===== src/rtl/tnn_feature_sequencer_if.sv =====
// Bundles the feature stream, neuron link and result port of the feature sequencer.
// Latency: none, wires only.
// Backpressure: carries s_valid/s_ready on the feature side and m_valid/m_ready on the result side.
interface tnn_feature_sequencer_if #(
  parameter int N_FEAT = 7,
  parameter int FEAT_W = 2
);
  // feature stream from the quantiser
  logic                     s_valid;
  logic                     s_ready;
  logic [FEAT_W-1:0]        s_data;
  logic                     s_last;
  // link to the combinational neuron
  logic [N_FEAT*FEAT_W-1:0] feat_vec;
  logic                     neuron_out;
  // classification result
  logic                     m_valid;
  logic                     m_ready;
  logic                     m_class;
  logic                     m_err;

  // environment side: quantiser, neuron and result consumer
  modport master (
    output s_valid, s_data, s_last, m_ready, neuron_out,
    input  s_ready, feat_vec, m_valid, m_class, m_err
  );

  // sequencer side
  modport slave (
    input  s_valid, s_data, s_last, m_ready, neuron_out,
    output s_ready, feat_vec, m_valid, m_class, m_err
  );
endinterface


===== src/rtl/tnn_feature_sequencer.sv =====
// Assembles N_FEAT serial feature codes into a frame, holds it on the neuron, returns class/error.
// Latency: last beat to m_valid is EVAL_CYCLES+1 cycles for good frames, 1 cycle for length errors.
// Backpressure: s_ready drops from frame completion until the result is taken via m_ready.
module tnn_feature_sequencer #(
  parameter int N_FEAT      = 7,
  parameter int FEAT_W      = 2,
  parameter int EVAL_CYCLES = 1,
  parameter int CNT_W       = 16
) (
  input  logic                  i_clk,
  input  logic                  i_rst_n,
  tnn_feature_sequencer_if.slave bus,
  output logic [CNT_W-1:0]      o_frames_ok,
  output logic [CNT_W-1:0]      o_frames_err
);

  localparam int IDX_W  = (N_FEAT > 1) ? $clog2(N_FEAT) : 1;
  localparam int ECNT_W = $clog2(EVAL_CYCLES + 1);

  typedef enum logic [1:0] {
    ST_LOAD  = 2'd0,
    ST_DRAIN = 2'd1,
    ST_EVAL  = 2'd2,
    ST_DONE  = 2'd3
  } state_t;

  state_t                   r_state;
  state_t                   w_state_nxt;
  logic [IDX_W-1:0]         r_idx;
  logic [N_FEAT*FEAT_W-1:0] r_feat_vec;
  logic [ECNT_W-1:0]        r_eval_cnt;
  logic                     r_m_class;
  logic                     r_m_err;
  logic [CNT_W-1:0]         r_frames_ok;
  logic [CNT_W-1:0]         r_frames_err;

  logic w_s_ready;
  logic w_m_valid;
  logic w_beat;
  logic w_last_slot;
  logic w_wr_slot;
  logic w_idx_inc;
  logic w_eval_load;
  logic w_eval_dec;
  logic w_sample;
  logic w_flag_err;
  logic w_clear;

  assign w_beat      = bus.s_valid & w_s_ready;
  assign w_last_slot = (r_idx == IDX_W'(N_FEAT - 1));

  // state register
  always_ff @(posedge i_clk or negedge i_rst_n) begin
    if (!i_rst_n) r_state <= ST_LOAD;
    else          r_state <= w_state_nxt;
  end

  // next state, handshake outputs and datapath strobes
  always_comb begin
    w_state_nxt = r_state;
    w_s_ready   = 1'b0;
    w_m_valid   = 1'b0;
    w_wr_slot   = 1'b0;
    w_idx_inc   = 1'b0;
    w_eval_load = 1'b0;
    w_eval_dec  = 1'b0;
    w_sample    = 1'b0;
    w_flag_err  = 1'b0;
    w_clear     = 1'b0;
    case (r_state)
      ST_LOAD: begin
        w_s_ready = 1'b1;
        if (w_beat) begin
          w_wr_slot = 1'b1;
          if (w_last_slot) begin
            // frame is full: either it ends here or the tail must be swallowed
            if (bus.s_last) begin
              w_state_nxt = ST_EVAL;
              w_eval_load = 1'b1;
            end else begin
              w_state_nxt = ST_DRAIN;
            end
          end else begin
            w_idx_inc = 1'b1;
            if (bus.s_last) begin
              w_state_nxt = ST_DONE;
              w_flag_err  = 1'b1;
            end
          end
        end
      end
      ST_DRAIN: begin
        w_s_ready = 1'b1;
        if (w_beat && bus.s_last) begin
          w_state_nxt = ST_DONE;
          w_flag_err  = 1'b1;
        end
      end
      ST_EVAL: begin
        // a count of 1 means this is the last settle cycle: sample now
        if (r_eval_cnt == ECNT_W'(1)) begin
          w_state_nxt = ST_DONE;
          w_sample    = 1'b1;
        end else begin
          w_eval_dec = 1'b1;
        end
      end
      ST_DONE: begin
        w_m_valid = 1'b1;
        if (bus.m_ready) begin
          w_state_nxt = ST_LOAD;
          w_clear     = 1'b1;
        end
      end
      default: w_state_nxt = ST_LOAD;
    endcase
  end

  // slot index: advances per loaded beat, rewinds when the result is taken
  always_ff @(posedge i_clk or negedge i_rst_n) begin
    if (!i_rst_n)       r_idx <= '0;
    else if (w_clear)   r_idx <= '0;
    else if (w_idx_inc) r_idx <= r_idx + IDX_W'(1);
  end

  // feature vector: only the addressed slot is written, everything else holds
  always_ff @(posedge i_clk or negedge i_rst_n) begin
    if (!i_rst_n) begin
      r_feat_vec <= '0;
    end else if (w_clear) begin
      r_feat_vec <= '0;
    end else if (w_wr_slot) begin
      for (int i = 0; i < N_FEAT; i++) begin
        if (r_idx == IDX_W'(i)) r_feat_vec[FEAT_W*i +: FEAT_W] <= bus.s_data;
      end
    end
  end

  // settle counter for the neuron evaluation window
  always_ff @(posedge i_clk or negedge i_rst_n) begin
    if (!i_rst_n)         r_eval_cnt <= '0;
    else if (w_eval_load) r_eval_cnt <= ECNT_W'(EVAL_CYCLES);
    else if (w_eval_dec)  r_eval_cnt <= r_eval_cnt - ECNT_W'(1);
  end

  // result register: error frames force class 0, good frames capture the neuron
  always_ff @(posedge i_clk or negedge i_rst_n) begin
    if (!i_rst_n) begin
      r_m_class <= 1'b0;
      r_m_err   <= 1'b0;
    end else if (w_flag_err) begin
      r_m_class <= 1'b0;
      r_m_err   <= 1'b1;
    end else if (w_sample) begin
      r_m_class <= bus.neuron_out;
      r_m_err   <= 1'b0;
    end
  end

  // frame statistics, free-running modulo 2^CNT_W
  always_ff @(posedge i_clk or negedge i_rst_n) begin
    if (!i_rst_n) begin
      r_frames_ok  <= '0;
      r_frames_err <= '0;
    end else begin
      if (w_sample)   r_frames_ok  <= r_frames_ok + CNT_W'(1);
      if (w_flag_err) r_frames_err <= r_frames_err + CNT_W'(1);
    end
  end

  assign bus.s_ready   = w_s_ready;
  assign bus.m_valid   = w_m_valid;
  assign bus.feat_vec  = r_feat_vec;
  assign bus.m_class   = r_m_class;
  assign bus.m_err     = r_m_err;
  assign o_frames_ok   = r_frames_ok;
  assign o_frames_err  = r_frames_err;

endmodule


===== src/flat_wrapper.sv =====
// flat-port wrapper written by rule: the top's interface ports become plain ports
module tnn_feature_sequencer_flat 
#(
  parameter int N_FEAT      = 7,
  parameter int FEAT_W      = 2,
  parameter int EVAL_CYCLES = 1,
  parameter int CNT_W       = 16
)
  (i_clk, i_rst_n, o_frames_ok, o_frames_err, bus_s_valid, bus_s_data, bus_s_last, bus_m_ready, bus_neuron_out, bus_s_ready, bus_feat_vec, bus_m_valid, bus_m_class, bus_m_err);
  tnn_feature_sequencer_if #(.N_FEAT(N_FEAT), .FEAT_W(FEAT_W)) bus_i ();
  input  logic i_clk;
  input  logic i_rst_n;
  output logic [CNT_W-1:0] o_frames_ok;
  output logic [CNT_W-1:0] o_frames_err;
  input wire logic [$bits(bus_i.s_valid)-1:0] bus_s_valid;
  input wire logic [$bits(bus_i.s_data)-1:0] bus_s_data;
  input wire logic [$bits(bus_i.s_last)-1:0] bus_s_last;
  input wire logic [$bits(bus_i.m_ready)-1:0] bus_m_ready;
  input wire logic [$bits(bus_i.neuron_out)-1:0] bus_neuron_out;
  output wire logic [$bits(bus_i.s_ready)-1:0] bus_s_ready;
  output wire logic [$bits(bus_i.feat_vec)-1:0] bus_feat_vec;
  output wire logic [$bits(bus_i.m_valid)-1:0] bus_m_valid;
  output wire logic [$bits(bus_i.m_class)-1:0] bus_m_class;
  output wire logic [$bits(bus_i.m_err)-1:0] bus_m_err;
  assign bus_i.s_valid = bus_s_valid;
  assign bus_i.s_data = bus_s_data;
  assign bus_i.s_last = bus_s_last;
  assign bus_i.m_ready = bus_m_ready;
  assign bus_i.neuron_out = bus_neuron_out;
  assign bus_s_ready = bus_i.s_ready;
  assign bus_feat_vec = bus_i.feat_vec;
  assign bus_m_valid = bus_i.m_valid;
  assign bus_m_class = bus_i.m_class;
  assign bus_m_err = bus_i.m_err;
  tnn_feature_sequencer #(.N_FEAT(N_FEAT), .FEAT_W(FEAT_W), .EVAL_CYCLES(EVAL_CYCLES), .CNT_W(CNT_W)) u_core (.i_clk(i_clk), .i_rst_n(i_rst_n), .bus(bus_i), .o_frames_ok(o_frames_ok), .o_frames_err(o_frames_err));
endmodule

===== config.mk =====
export PLATFORM = asap7
export DESIGN_NAME = tnn_feature_sequencer_flat
export DESIGN_NICKNAME = d
export VERILOG_FILES = /design/src/rtl/tnn_feature_sequencer_if.sv /design/src/rtl/tnn_feature_sequencer.sv /design/src/flat_wrapper.sv
export SDC_FILE = /design/constraint.sdc
export NUM_CORES = 1
export LEC_CHECK = 0
export BUFFER_PORTS_ARGS = -buffer_cell BUFx2_ASAP7_75t_R
export CORE_AREA = 1 1 11.9 12.1
export CORNER = BC
export DETAILED_ROUTE_END_ITERATION = 12
export DIE_AREA = 0 0 12.9 13.1
export GPL_TIMING_DRIVEN = 0
export HOLD_SLACK_MARGIN = 12.0
export PLACE_DENSITY_LB_ADDON = 0.1
export REMOVE_ABC_BUFFERS = 1
export SLEW_MARGIN = 20
export SYNTH_ARGS = -nofsm -noshare
export SYNTH_HDL_FRONTEND = slang
export SYNTH_SLANG_ARGS = --single-unit

===== constraint.sdc =====
# times in ps, capacitances in fF
create_clock -name i_clk -period 255 [get_ports i_clk]
set_clock_uncertainty 15 [all_clocks]
set_input_delay 25.5 -clock i_clk [delete_from_list [all_inputs] [get_ports i_clk]]
set_output_delay 25.5 -clock i_clk [all_outputs]
set_load 1 [all_outputs]

==> results of run 1 <==
-- final cells by class --
class,instances,area [µm²]
fillers,634,67.5
tie cells,54,2.36
flip-flops and latches,54,20.5
multi-input cells,140,15.8
repair buffers,76,5.58
clock inverters,1,0.0729
clock buffers,7,0.656
inverters,55,2.41
well taps,80,2.33
-- path summary, 6_finish.rpt --
check                                             startpoint                                  end  slack (ps)
max                        u_core.o_frames_ok[3]$_DFFE_PN0P_   u_core.o_frames_ok[15]$_DFFE_PN0P_           7
min                                                  i_rst_n   u_core.bus.feat_vec[5]$_DFFE_PN0P_          10
max reg2reg                u_core.o_frames_ok[3]$_DFFE_PN0P_   u_core.o_frames_ok[15]$_DFFE_PN0P_           7
min reg2reg                    u_core.r_eval_cnt$_DFFE_PN0P_        u_core.r_eval_cnt$_DFFE_PN0P_          22
max in group asynchronous                            i_rst_n  u_core.o_frames_err[12]$_DFFE_PN0P_         179
min in group i_clk                                bus_s_last        u_core.r_state[0]$_DFFE_PN0P_          15
-- through the flow --
stage / TNS [ps] / utilization [%] / worst slack (ps)
after CTS: 0 / 42.4 / 5.48
after floorplan: -0.176 / - / -0.176
after detailed placement: -31.9 / 40.6 / -13.2
after global placement: -30.2 / 40.6 / -12.6
final: 0 / 42.4 / 6.58
after global routing: 0 / 42.4 / 1.87
-- cell usage after synthesis, drive strengths merged --
library cell   n
NOR2           5
AOI22          2
BUF            6
OA211         16
OAI21          4
OR4            6
XNOR2         30
TIEHI          1
AO21          10
AND4           3
AND2           5
OR5            7
AO32           1
INV           55
OR2            9
AND3           2
OA21           3
OA22           1
OR3           19
DFFASRHQN     54
NAND2         17
-- logic make-up (layout without fill, tap and decap cells) --
kind of cell,Yosys count,count (layout),synth area share [%]
buffers and inverters,61,139,7.39
DFF,54,54,52.2
AOI/OAI and AO/OA,37,37,10.4
and+or+nand+nor,73,73,17.6
xor gates and xnor gates,30,30,12.4
other,1,54,0.111
-- worst register-to-register path, delay by kind of cell (launching register included) --
| family | cells | stage delay, ps |
|---|---|---|
| simple gates | 4 | 163 |
| flops | 1 | 48 |
| xor+xnor | 1 | 10 |
-- power groups by stage --
stage	Sequential, µW	Combinational [µW]	Clock (µW)
final	328	322	160
after global routing	333	342	175
after CTS	329	325	166
after detailed placement	351	286	0
after global placement	351	284	0
after floorplan	344	205	0
-- timing repair --
| item | in CTS | in global routing |
|---|---|---|
| hold endpoints to repair | 75 | 0 |
| setup endpoints to repair | 4 | 0 |
| hold buffers | 16 | 0 |
| setup buffers | 3 | 0 |
-- flip-flops by register name, indices dropped and copies added (netlist names) --
signal               count
u_core.r_idx             3
u_core.o_frames_err     16
u_core.o_frames_ok      16
u_core.r_eval_cnt        1
u_core.r_state           2
u_core.bus.feat_vec     14
u_core.bus.m_err         1
u_core.bus.m_class       1
-- per-layer routing --
layer,vias up,track usage [%],routed length [µm]
M1,1026,-,-
M2,1466,12.6,306
M3,94,10.4,333
M4,36,2.08,44
M5,2,2.04,31
M6,0,0,0
M7,-,0,0
-- layout by cell type (no fill, tap or decap) --
cell | netlist | layout
AND2x2 | 5 | 5
OA211x2 | 16 | 16
OR2x2 | 8 | 8
OR3x4 | 3 | 3
BUFx4 | 0 | 5
NOR2x1 | 5 | 5
AO32x1 | 1 | 1
OR4x1 | 5 | 5
OR3x2 | 1 | 1
OR5x1 | 7 | 7
AOI22x1 | 2 | 2
AND3x1 | 2 | 2
OA22x2 | 1 | 1
BUFx3 | 1 | 3
AND4x1 | 3 | 3
OR3x1 | 15 | 15
OR2x4 | 1 | 1
OAI21x1 | 4 | 4
XNOR2x1 | 3 | 3
DFFASRHQNx1 | 54 | 54
AO21x1 | 10 | 10
BUFx2 | 4 | 75
TIEHIx1 | 1 | 54
INVx1 | 55 | 55
OA21x2 | 3 | 3
INVx3 | 0 | 1
OR4x2 | 1 | 1
NAND2x1 | 17 | 17
XNOR2x2 | 27 | 27
==> metrics.md, run 1 <==
| Metric | Value |
|---|---|
| Slowest stage delay, CP | `49 ps` |
| Nets | `394` |
| Fmax | `4030 MHz` |
| CP arrival | `265 ps` |
| Crit-path leading delay family | `simple AND/OR/NAND/NOR gates` |
| Largest net degree at the start of global routing | `55` |
| Synthesized area per cell | `0.153 µm²` |
| Synth unique cells | `28` |
| Logic pwr share | `39.7%` |
| Max IR drop VDD | `6760 µV` |
| Hold WC Path Type | `in2async` |
| Setup crit end kind | `flip-flop` |
| Post-synth top area cell | `DFFASRHQNx1` |
| Final Slew Violations | `0` |
| Yosys warns | `1` |
| Critical path class | `reg2reg` |
| First-pass GRT wire length | `1.19 mm` |
| Non-filler cells, final | `between 400 and 500` |
| Initial Util | `approximately a third` |
| Post-Synthesis Cells | `256` |
| IO Count | `58` |
| Num CTS Buffers | `5` |
| Top cells by area, synth | `DFFASRHQNx1, XNOR2x2, INVx1, OA211x2, NAND2x1` |
| Total Power | `between 800 and 900 µW` |
| Via density | `5.62` |
| Slew HR | `44.0%` |
| Num rows | `40` |
| Worst Path Max Fanout | `6` |
| Cell area after layout | `49.7 µm²` |
| Share of layout cells above drive strength 1 | `38.8%` |
| CTS tree | `built` |
| Ant. Diodes | `0` |
| Root Buffer | `BUFx4` |
| Cell Int Power | `519 µW` |
| Hold_ws | `slightly above 10 ps` |
| Crit path time final | `between 200 and 250 ps` |
| CTS sink cnt | `54` |
| Final setup fails | `0` |
| Routed via count | `2,624` |
| Worst Path Required | `about 270 ps` |
| Most frequent CP cell | `OR5x1` |
| Pwr dens | `16,300 nW/µm²` |
| Synth Register Bits | `54` |
| Worst skew pair latency | `between 40 and 50 ps` |
| Net Sw Frac | `between 30% and 40%` |
| Routability cong. | `0.494` |
| Die area | `169 µm²` |
| Clock buffer depth | `2` |
| Global Route Usage Sum | `5.49%` |
| 1st-iter DRT viols | `31` |
| Status | `finished, final reports clean` |
| IO Port Bufs | `57` |
| DRC errors left | `0` |
| Area of the mapped netlist | `39.2 µm²` |
| Core Area | `117 µm²` |
| Clk network pwr share | `about a fifth` |
| CTS H-Tree Depth | `2` |
| Wirelength per Cell | `1.53 µm` |
| Buf+Inv Stages, Crit Path | `0` |
| Slowest CP cell | `OR5x1` |
| Chip height | `13.1 µm` |
| Yosys top cell area share | `52.2%` |
| Sequential share of the synthesized area | `52.2%` |
| DRT Pass-1 Iters | `3` |
| PostCTS Resize Cnt | `0` |
| Worst-Margin Slew | `between 150 and 200 ps` |
| Total gr overflow | `0` |
| Synth-to-Final Area Change | `26.7%` |
| Max-Cap Viols | `0` |
| Placed cell areas | `47.6 µm²` |
| Sw Pwr | `291 µW` |
| Drt total wl | `716 µm` |
| Crit share post-route | `between 90% and 100%` |
| ANT nets after route | `0` |
| Final hold vios | `0` |
| Cell depth of the worst flop-to-flop path | `5` |
| Flop pwr share | `40.5%` |
| LEAKAGE | `0.0247 µW` |
| Crit path launch type | `flip-flop` |
| RSZ-0062 raised after global routing | `false` |
| Number of global-route vias before repair | `about 2,500` |
| Dpl hpwl | `518 µm` |
| Worst-path clk slew | `21 ps` |
| Inst Count DP | `440` |
| CP cell instances | `OR5x1, OR5x1, OR3x2, OR5x1, XNOR2x1` |
| DIE WIDTH | `12.9 µm` |
| WP depth | `5` |
Note: power is estimated with default switching activity, not from simulation.
==> run 2: changes to the inputs <==
--- a/config.mk
+++ b/config.mk
@@ -11,8 +11,7 @@
 export DETAILED_ROUTE_END_ITERATION = 12
 export DIE_AREA = 0 0 12.9 13.1
 export GPL_TIMING_DRIVEN = 0
-export HOLD_SLACK_MARGIN = 12.0
-export PLACE_DENSITY_LB_ADDON = 0.1
+export PLACE_DENSITY = 0.65
 export REMOVE_ABC_BUFFERS = 1
 export SLEW_MARGIN = 20
 export SYNTH_ARGS = -nofsm -noshare
==> run 2 against run 1 <==
Effect of this change:
- fmax increased by 1.1%
- first-iteration DRC count is 110% higher
- hold slack worse by 14 ps
- sequential share of layout area is 0.40 points higher
- global-route usage rose by 0.077 points
- clock-buffer cell count shrank 2
- core utilization shrank 0.41 points
- cell area decreased by 0.97%
- combinational power decreased by 3%
- final cell count fell by 1.5%
- power down 0.54%
- the flow now finishes with violations (negative hold slack)
- sequential power barely moved
==> metrics.md, run 2 (same netlist as run 1, synthesis figures left out) <==
| Metric | Value |
|---|---|
| CTS tree | `built` |
| Total gr overflow | `0` |
| Die area | `between 150 and 200 µm²` |
| ANT nets after route | `0` |
| LEAKAGE | `0.0245 µW` |
| Core Area | `117 µm²` |
| Global routing usage on M4 | `about 1.7%` |
| Setup slack at placement | `-14.2 ps` |
| IO Count | `58` |
| M3 usage | `~11%` |
| Num rows | `40` |
| Routability cong. | `0.499` |
| CP arrival | `265 ps` |
| DIE WIDTH | `~13 µm` |
| Critical path class | `reg2reg` |
| FILL cells | `633` |
| Ant. Diodes | `0` |
| Most frequent CP cell | `OR5x1` |
| Via density | `5.70` |
| Worst Path Required | `274 ps` |
| Wirelength per Cell | `around 1.6 µm` |
| Nets | `around 390` |
| Dpl hpwl | `542 µm` |
| Worst Path Max Fanout | `6` |
| Slew HR | `42.3%` |
| Most common cell after layout, fill and taps aside | `BUFx2` |
| Routed via count | `2,624` |
| Share of layout cells above drive strength 1 | `37.9%` |
| Fmax | `4070 MHz` |
| DRC errors left | `0` |
| Final Slew Violations | `0` |
| Final hold vios | `1` |
| Pwr dens | `16,400 nW/µm²` |
| Num CTS Buffers | `5` |
| Crit path launch type | `flip-flop` |
| CTS sink cnt | `54` |
| Max IR drop VDD | `5730 µV` |
| Chip height | `13.1 µm` |
| Slowest stage delay, CP | `49 ps` |
| Hold WC Path Type | `in2async` |
| Max-Cap Viols | `0` |
| Number of global-route vias before repair | `roughly 2,600` |
| Worst skew pair latency | `45 ps` |
| Fin util | `42.0%` |
| First-pass GRT wire length | `between 1 and 1.5 mm` |
| M2 Use GR | `12.2%` |
| Worst-path clk slew | `roughly 23 ps` |
| Crit path time final | `between 200 and 250 ps` |
| Busiest grt layer | `M2` |
| Slowest CP cell | `OR5x2` |
| Drt total wl | `738 µm` |
| Status | `finished with violations` |
| Global Route Usage Sum | `5.56%` |
| Clock buffer depth | `2` |
| DRT Pass-1 Iters | `2` |
| Hold_ws | `-3.67 ps` |
| 1st-iter DRT viols | `66` |
| CTS H-Tree Depth | `2` |
| Root Buffer | `BUFx4` |
| Final setup fails | `0` |
| Synth-to-Final Area Change | `25.4%` |
| Initial Util | `33.5%` |
| RSZ-0062 raised after global routing | `false` |
| Commonest cells after routing, fill and taps aside | `BUFx2, INVx1, DFFASRHQNx1, TIEHIx1, XNOR2x2` |
| Setup ws final | `between 9 and 10 ps` |
| Largest net degree at the start of global routing | `55` |
| IO Port Bufs | `57` |
| Crit share post-route | `96.4%` |
| Setup crit end kind | `flip-flop` |
| CP cell instances | `OR5x1, OR5x2, OR3x2, OR5x1, XNOR2x1` |
| Worst-Margin Slew | `185 ps` |
| Failing checks | `negative hold slack` |
-- run 2: cell types whose count changed in the layout (fill, tap and decap cells not counted) --
cell,previous run,this run
BUFx2,75,67
OR5x1,7,6
OR5x2,0,1
INVx4,0,2
BUFx3,3,2
-- run 2: repair_timing --
item                                    in CTS  in global routing
endpoints found under the hold margin       20                  0
resized for setup                            0                  1
hold buffers                                10                  0
setup buffers                                2                  0
endpoints found under the setup margin       4                  1
-- run 2: cell type report --
cell class | instances | area, µm² | area share (%)
Tie cell | 54 | 2.36 | 4.80
Multi-Input combinational cell | 140 | 15.8 | 32.2
Inverter | 55 | 2.41 | 4.89
Clock inverter | 3 | 0.248 | 0.503
Clock buffer | 5 | 0.510 | 1.04
Tap cell | 80 | 2.33 | 4.74
Sequential cell | 54 | 20.5 | 41.6
Timing Repair Buffer | 69 | 5.06 | 10.3
-- run 2: metal layers --
layer / wire [µm] / up-vias
M7: 0 / -
M6: 0 / 0
M5: 33 / 0
M4: 45 / 43
M3: 369 / 118
M2: 290 / 1452
M1: - / 1011
-- run 2: power breakdown --
group / internal (µW) / switching (µW)
clock: 54.9 / 109
combinational: 162 / 151
sequential: 290 / 39.1
total: 506 / 299
-- run 2: worst paths after layout --
path                            cells past startpoint                             endpoint                         startpoint  slack (ps)
max in group asynchronous                           1   u_core.bus.feat_vec[1]$_DFFE_PN0P_                            i_rst_n         192
worst max register to register                      5   u_core.o_frames_ok[15]$_DFFE_PN0P_  u_core.o_frames_ok[3]$_DFFE_PN0P_           9
worst min register to register                      1        u_core.r_eval_cnt$_DFFE_PN0P_      u_core.r_eval_cnt$_DFFE_PN0P_          22
worst max-delay path                                5   u_core.o_frames_ok[15]$_DFFE_PN0P_  u_core.o_frames_ok[3]$_DFFE_PN0P_           9
min in group i_clk                                  3  u_core.bus.feat_vec[11]$_DFFE_PN0P_                      bus_s_data[1]           3
worst min-delay path                                1  u_core.o_frames_err[15]$_DFFE_PN0P_                            i_rst_n          -4
-- run 2: metrics by stage --
step                std cells  setup TNS (ps)  instance area (µm²)  power, µW
global placement          440           -31.9                 47.6        635
CTS                       460               0                 49.2        816
detailed placement        440           -33.9                 47.6        638
finish                    460               0                 49.2        805
global route              460               0                 49.2        841
floorplan                 303          -0.176                 41.1        549
-- run 2: critical path, delay by kind of cell, from the launching register on --
family | cells | cell delay [ps]
XOR/XNOR | 1 | 10
AND/OR/NAND/NOR | 4 | 160
flip-flops | 1 | 48
==> run 3: changes to the inputs <==
--- a/config.mk
+++ b/config.mk
@@ -12,7 +12,6 @@
 export DIE_AREA = 0 0 12.9 13.1
 export GPL_TIMING_DRIVEN = 0
 export PLACE_DENSITY = 0.65
-export REMOVE_ABC_BUFFERS = 1
 export SLEW_MARGIN = 20
 export SYNTH_ARGS = -nofsm -noshare
 export SYNTH_HDL_FRONTEND = slang
==> run 3 against run 2 <==
Effect of this change:
- core utilization is 0.73 points higher
- non-clock buffer count is 4 higher
- sequential share of layout area is 0.71 points lower
- sequential power is essentially flat
- cell area rose by 1.7%
- via count grew 0.57%
- fmax down 1.3%
- the flow still finishes with violations (negative hold slack)
==> metrics.md, run 3 (same netlist as run 1, synthesis figures left out) <==
| Metric | Value |
|---|---|
| IO Port Bufs | `57` |
| Core Area | `117 µm²` |
| Die area | `169 µm²` |
| Drt total wl | `722 µm` |
| Synth-to-Final Area Change | `27.6%` |
| 1st-iter DRT viols | `43` |
| Fmax | `4020 MHz` |
| FILL cells | `618` |
| Non-filler cells, final | `464` |
| Num rows | `40` |
| R2R setup slack | `~6 ps` |
| Num CTS Buffers | `5` |
| Reg2reg end | `u_core.o_frames_ok[15]$_DFFE_PN0P_` |
| LEAKAGE | `roughly 0.025 µW` |
| Worst-Margin Slew | `183 ps` |
| Routability cong. | `0.505` |
| Final setup fails | `0` |
| Multi-input gate area | `15.8 µm²` |
| Chip height | `about 13 µm` |
| DRT Pass-1 Iters | `3` |
| Cell depth of the worst flop-to-flop path | `6` |
| Status | `finished with violations` |
| Slowest CP cell | `DFFASRHQNx1` |
| Global Route Usage Sum | `5.47%` |
| IO Count | `a little under 60` |
| Clk network pwr share | `24.9%` |
| Crit-path leading delay family | `simple AND/OR/NAND/NOR gates` |
| Slowest stage delay, CP | `just under 50 ps` |
| Crit path launch type | `flip-flop` |
| Cell area after layout | `50.1 µm²` |
| Ant. Diodes | `0` |
| CTS H-Tree Depth | `2` |
| Max-Cap Viols | `0` |
| CTS tree | `built` |
| Critical path class | `reg2reg` |
| Net Sw Frac | `34.9%` |
| Root Buffer | `BUFx4` |
| Worst Path Max Fanout | `6` |
| Commonest cells after routing, fill and taps aside | `BUFx2, INVx1, DFFASRHQNx1, TIEHIx1, XNOR2x2` |
| Total gr overflow | `0` |
| CP arrival | `266 ps` |
| Sw Pwr | `299 µW` |
| Worst skew pair latency | `45 ps` |
| Inst Count DP | `446` |
| Wirelength per Cell | `1.56 µm` |
| Most frequent CP cell | `OR5x1` |
| Share of layout cells above drive strength 1 | `38.3%` |
| Crit share post-route | `a little under 100%` |
| Setup TNS | `0 ps` |
| Routed via count | `2,639` |
| Crit path time final | `249 ps` |
| Postcts setup bufs | `0` |
| Max IR drop VDD | `7710 µV` |
| Dpl hpwl | `approximately 530 µm` |
| Nets | `391` |
| Final Slew Violations | `0` |
| Clock buffer depth | `2` |
| Initial Util | `33.5%` |
| Failing checks | `negative hold slack` |
| Setup crit end kind | `flip-flop` |
| Logic pwr share | `36.7%` |
| CP cell instances | `OR5x1, OR5x1, BUFx3, OR3x2, OR5x1, XNOR2x1` |
| Hold_ws | `-1.23 ps` |
| Most common cell after layout, fill and taps aside | `BUFx2` |
| Worst-path clk slew | `23 ps` |
| Buf+Inv Stages, Crit Path | `1` |
| DRC errors left | `0` |
| ANT nets after route | `0` |
| Slew HR | `42.8%` |
| Pwr dens | `roughly 17,000 nW/µm²` |
| RSZ-0062 raised after global routing | `false` |
| Final hold vios | `1` |
| Reg-to-reg startpoint | `u_core.o_frames_ok[3]$_DFFE_PN0P_` |
| CTS sink cnt | `54` |
| Hold WC Path Type | `in2async` |
| Placed cell areas | `48.1 µm²` |
| Worst Path Required | `between 200 and 300 ps` |
| Flop pwr share | `38.4%` |
| First-pass GRT wire length | `1.20 mm` |
| Largest net degree at the start of global routing | `between 50 and 60` |
| Via density | `5.69` |
| DIE WIDTH | `12.9 µm` |
| Cell Int Power | `558 µW` |
| Number of global-route vias before repair | `2,576` |
| Register area | `~20 µm²` |
==> run 3: cell count changes in the layout (fill, tap and decap cells not counted), sizes merged <==
cell,previous run,this run
BUF,74,80
CKINVDC,0,1
INV,58,55
==> run 3: final cells by class <==
cell class                 instances  share of cell area, %
tap                               80                   4.66
sequential                        54                   40.9
timing repair buffer              67                   9.75
clock buffer                       7                   1.95
buffer                             6                   1.02
multi-input combinational        140                   31.6
clock inverter                     1                  0.640
tie                               54                   4.71
inverter                          55                   4.80
==> run 3: per-stage QoR <==
| step | util (%) | total power [µW] | setup slack, ps |
|---|---|---|---|
| after global routing | 42.7 | 893 | 1.42 |
| after floorplan | - | 557 | 18.9 |
| after CTS | 42.7 | 866 | 5.87 |
| final | 42.7 | 857 | 5.97 |
| after global placement | 41.0 | 644 | 11.7 |
| after detailed placement | 41.0 | 647 | 9.16 |
==> run 3: worst max-delay path by stage <==
| stage | start | depth (start not counted) | slack [ps] | to |
|---|---|---|---|---|
| final | u_core.o_frames_ok[3]$_DFFE_PN0P_ | 6 | 6 | u_core.o_frames_ok[15]$_DFFE_PN0P_ |
| after global routing | u_core.o_frames_ok[1]$_DFFE_PN0P_ | 6 | 1 | u_core.o_frames_ok[15]$_DFFE_PN0P_ |
| after CTS | u_core.o_frames_ok[1]$_DFFE_PN0P_ | 6 | 6 | u_core.o_frames_ok[15]$_DFFE_PN0P_ |
| after detailed placement | u_core.r_state[1]$_DFFE_PN0P_ | 7 | 9 | u_core.o_frames_err[14]$_DFFE_PN0P_ |
| after global placement | u_core.r_state[1]$_DFFE_PN0P_ | 7 | 12 | u_core.o_frames_err[14]$_DFFE_PN0P_ |
| after floorplan | u_core.o_frames_ok[1]$_DFFE_PN0P_ | 6 | 19 | u_core.o_frames_ok[15]$_DFFE_PN0P_ |
==> run 3: worst reg2reg max path: stages (launching register included) <==
cell and delay [ps]:
DFFASRHQNx1 48, OR5x1 38, OR5x1 33, BUFx3 18, OR3x2 33, OR5x1 40
XNOR2x1 10
==> run 3: power groups by stage <==
| stage | Clock [µW] | Sequential, µW | Combinational [µW] |
|---|---|---|---|
| after floorplan | 0 | 331 | 226 |
| after global placement | 0 | 336 | 308 |
| after detailed placement | 0 | 337 | 311 |
| after CTS | 219 | 329 | 318 |
| after global routing | 226 | 333 | 333 |
| final | 213 | 329 | 315 |
==> run 3: per-layer routing <==
| metal | wire [µm] | global-route usage (%) | part of all wire, % | vias up |
|---|---|---|---|---|
| M1 | - | - | - | 1018 |
| M2 | 285 | 12.1 | 39 | 1459 |
| M3 | 356 | 11.2 | 49 | 121 |
| M4 | 48 | 1.59 | 6.6 | 41 |
| M5 | 31 | 1.89 | 4.3 | 0 |
| M6 | 0 | 0 | 0 | 0 |
| M7 | 0 | 0 | 0 | - |
==> run 3: timing repair <==
action / in CTS / in global routing
hold endpoints to repair: 19 / 0
gates resized for setup: 0 / 1
endpoints found under the setup margin: 0 / 1
hold buffers: 10 / 0
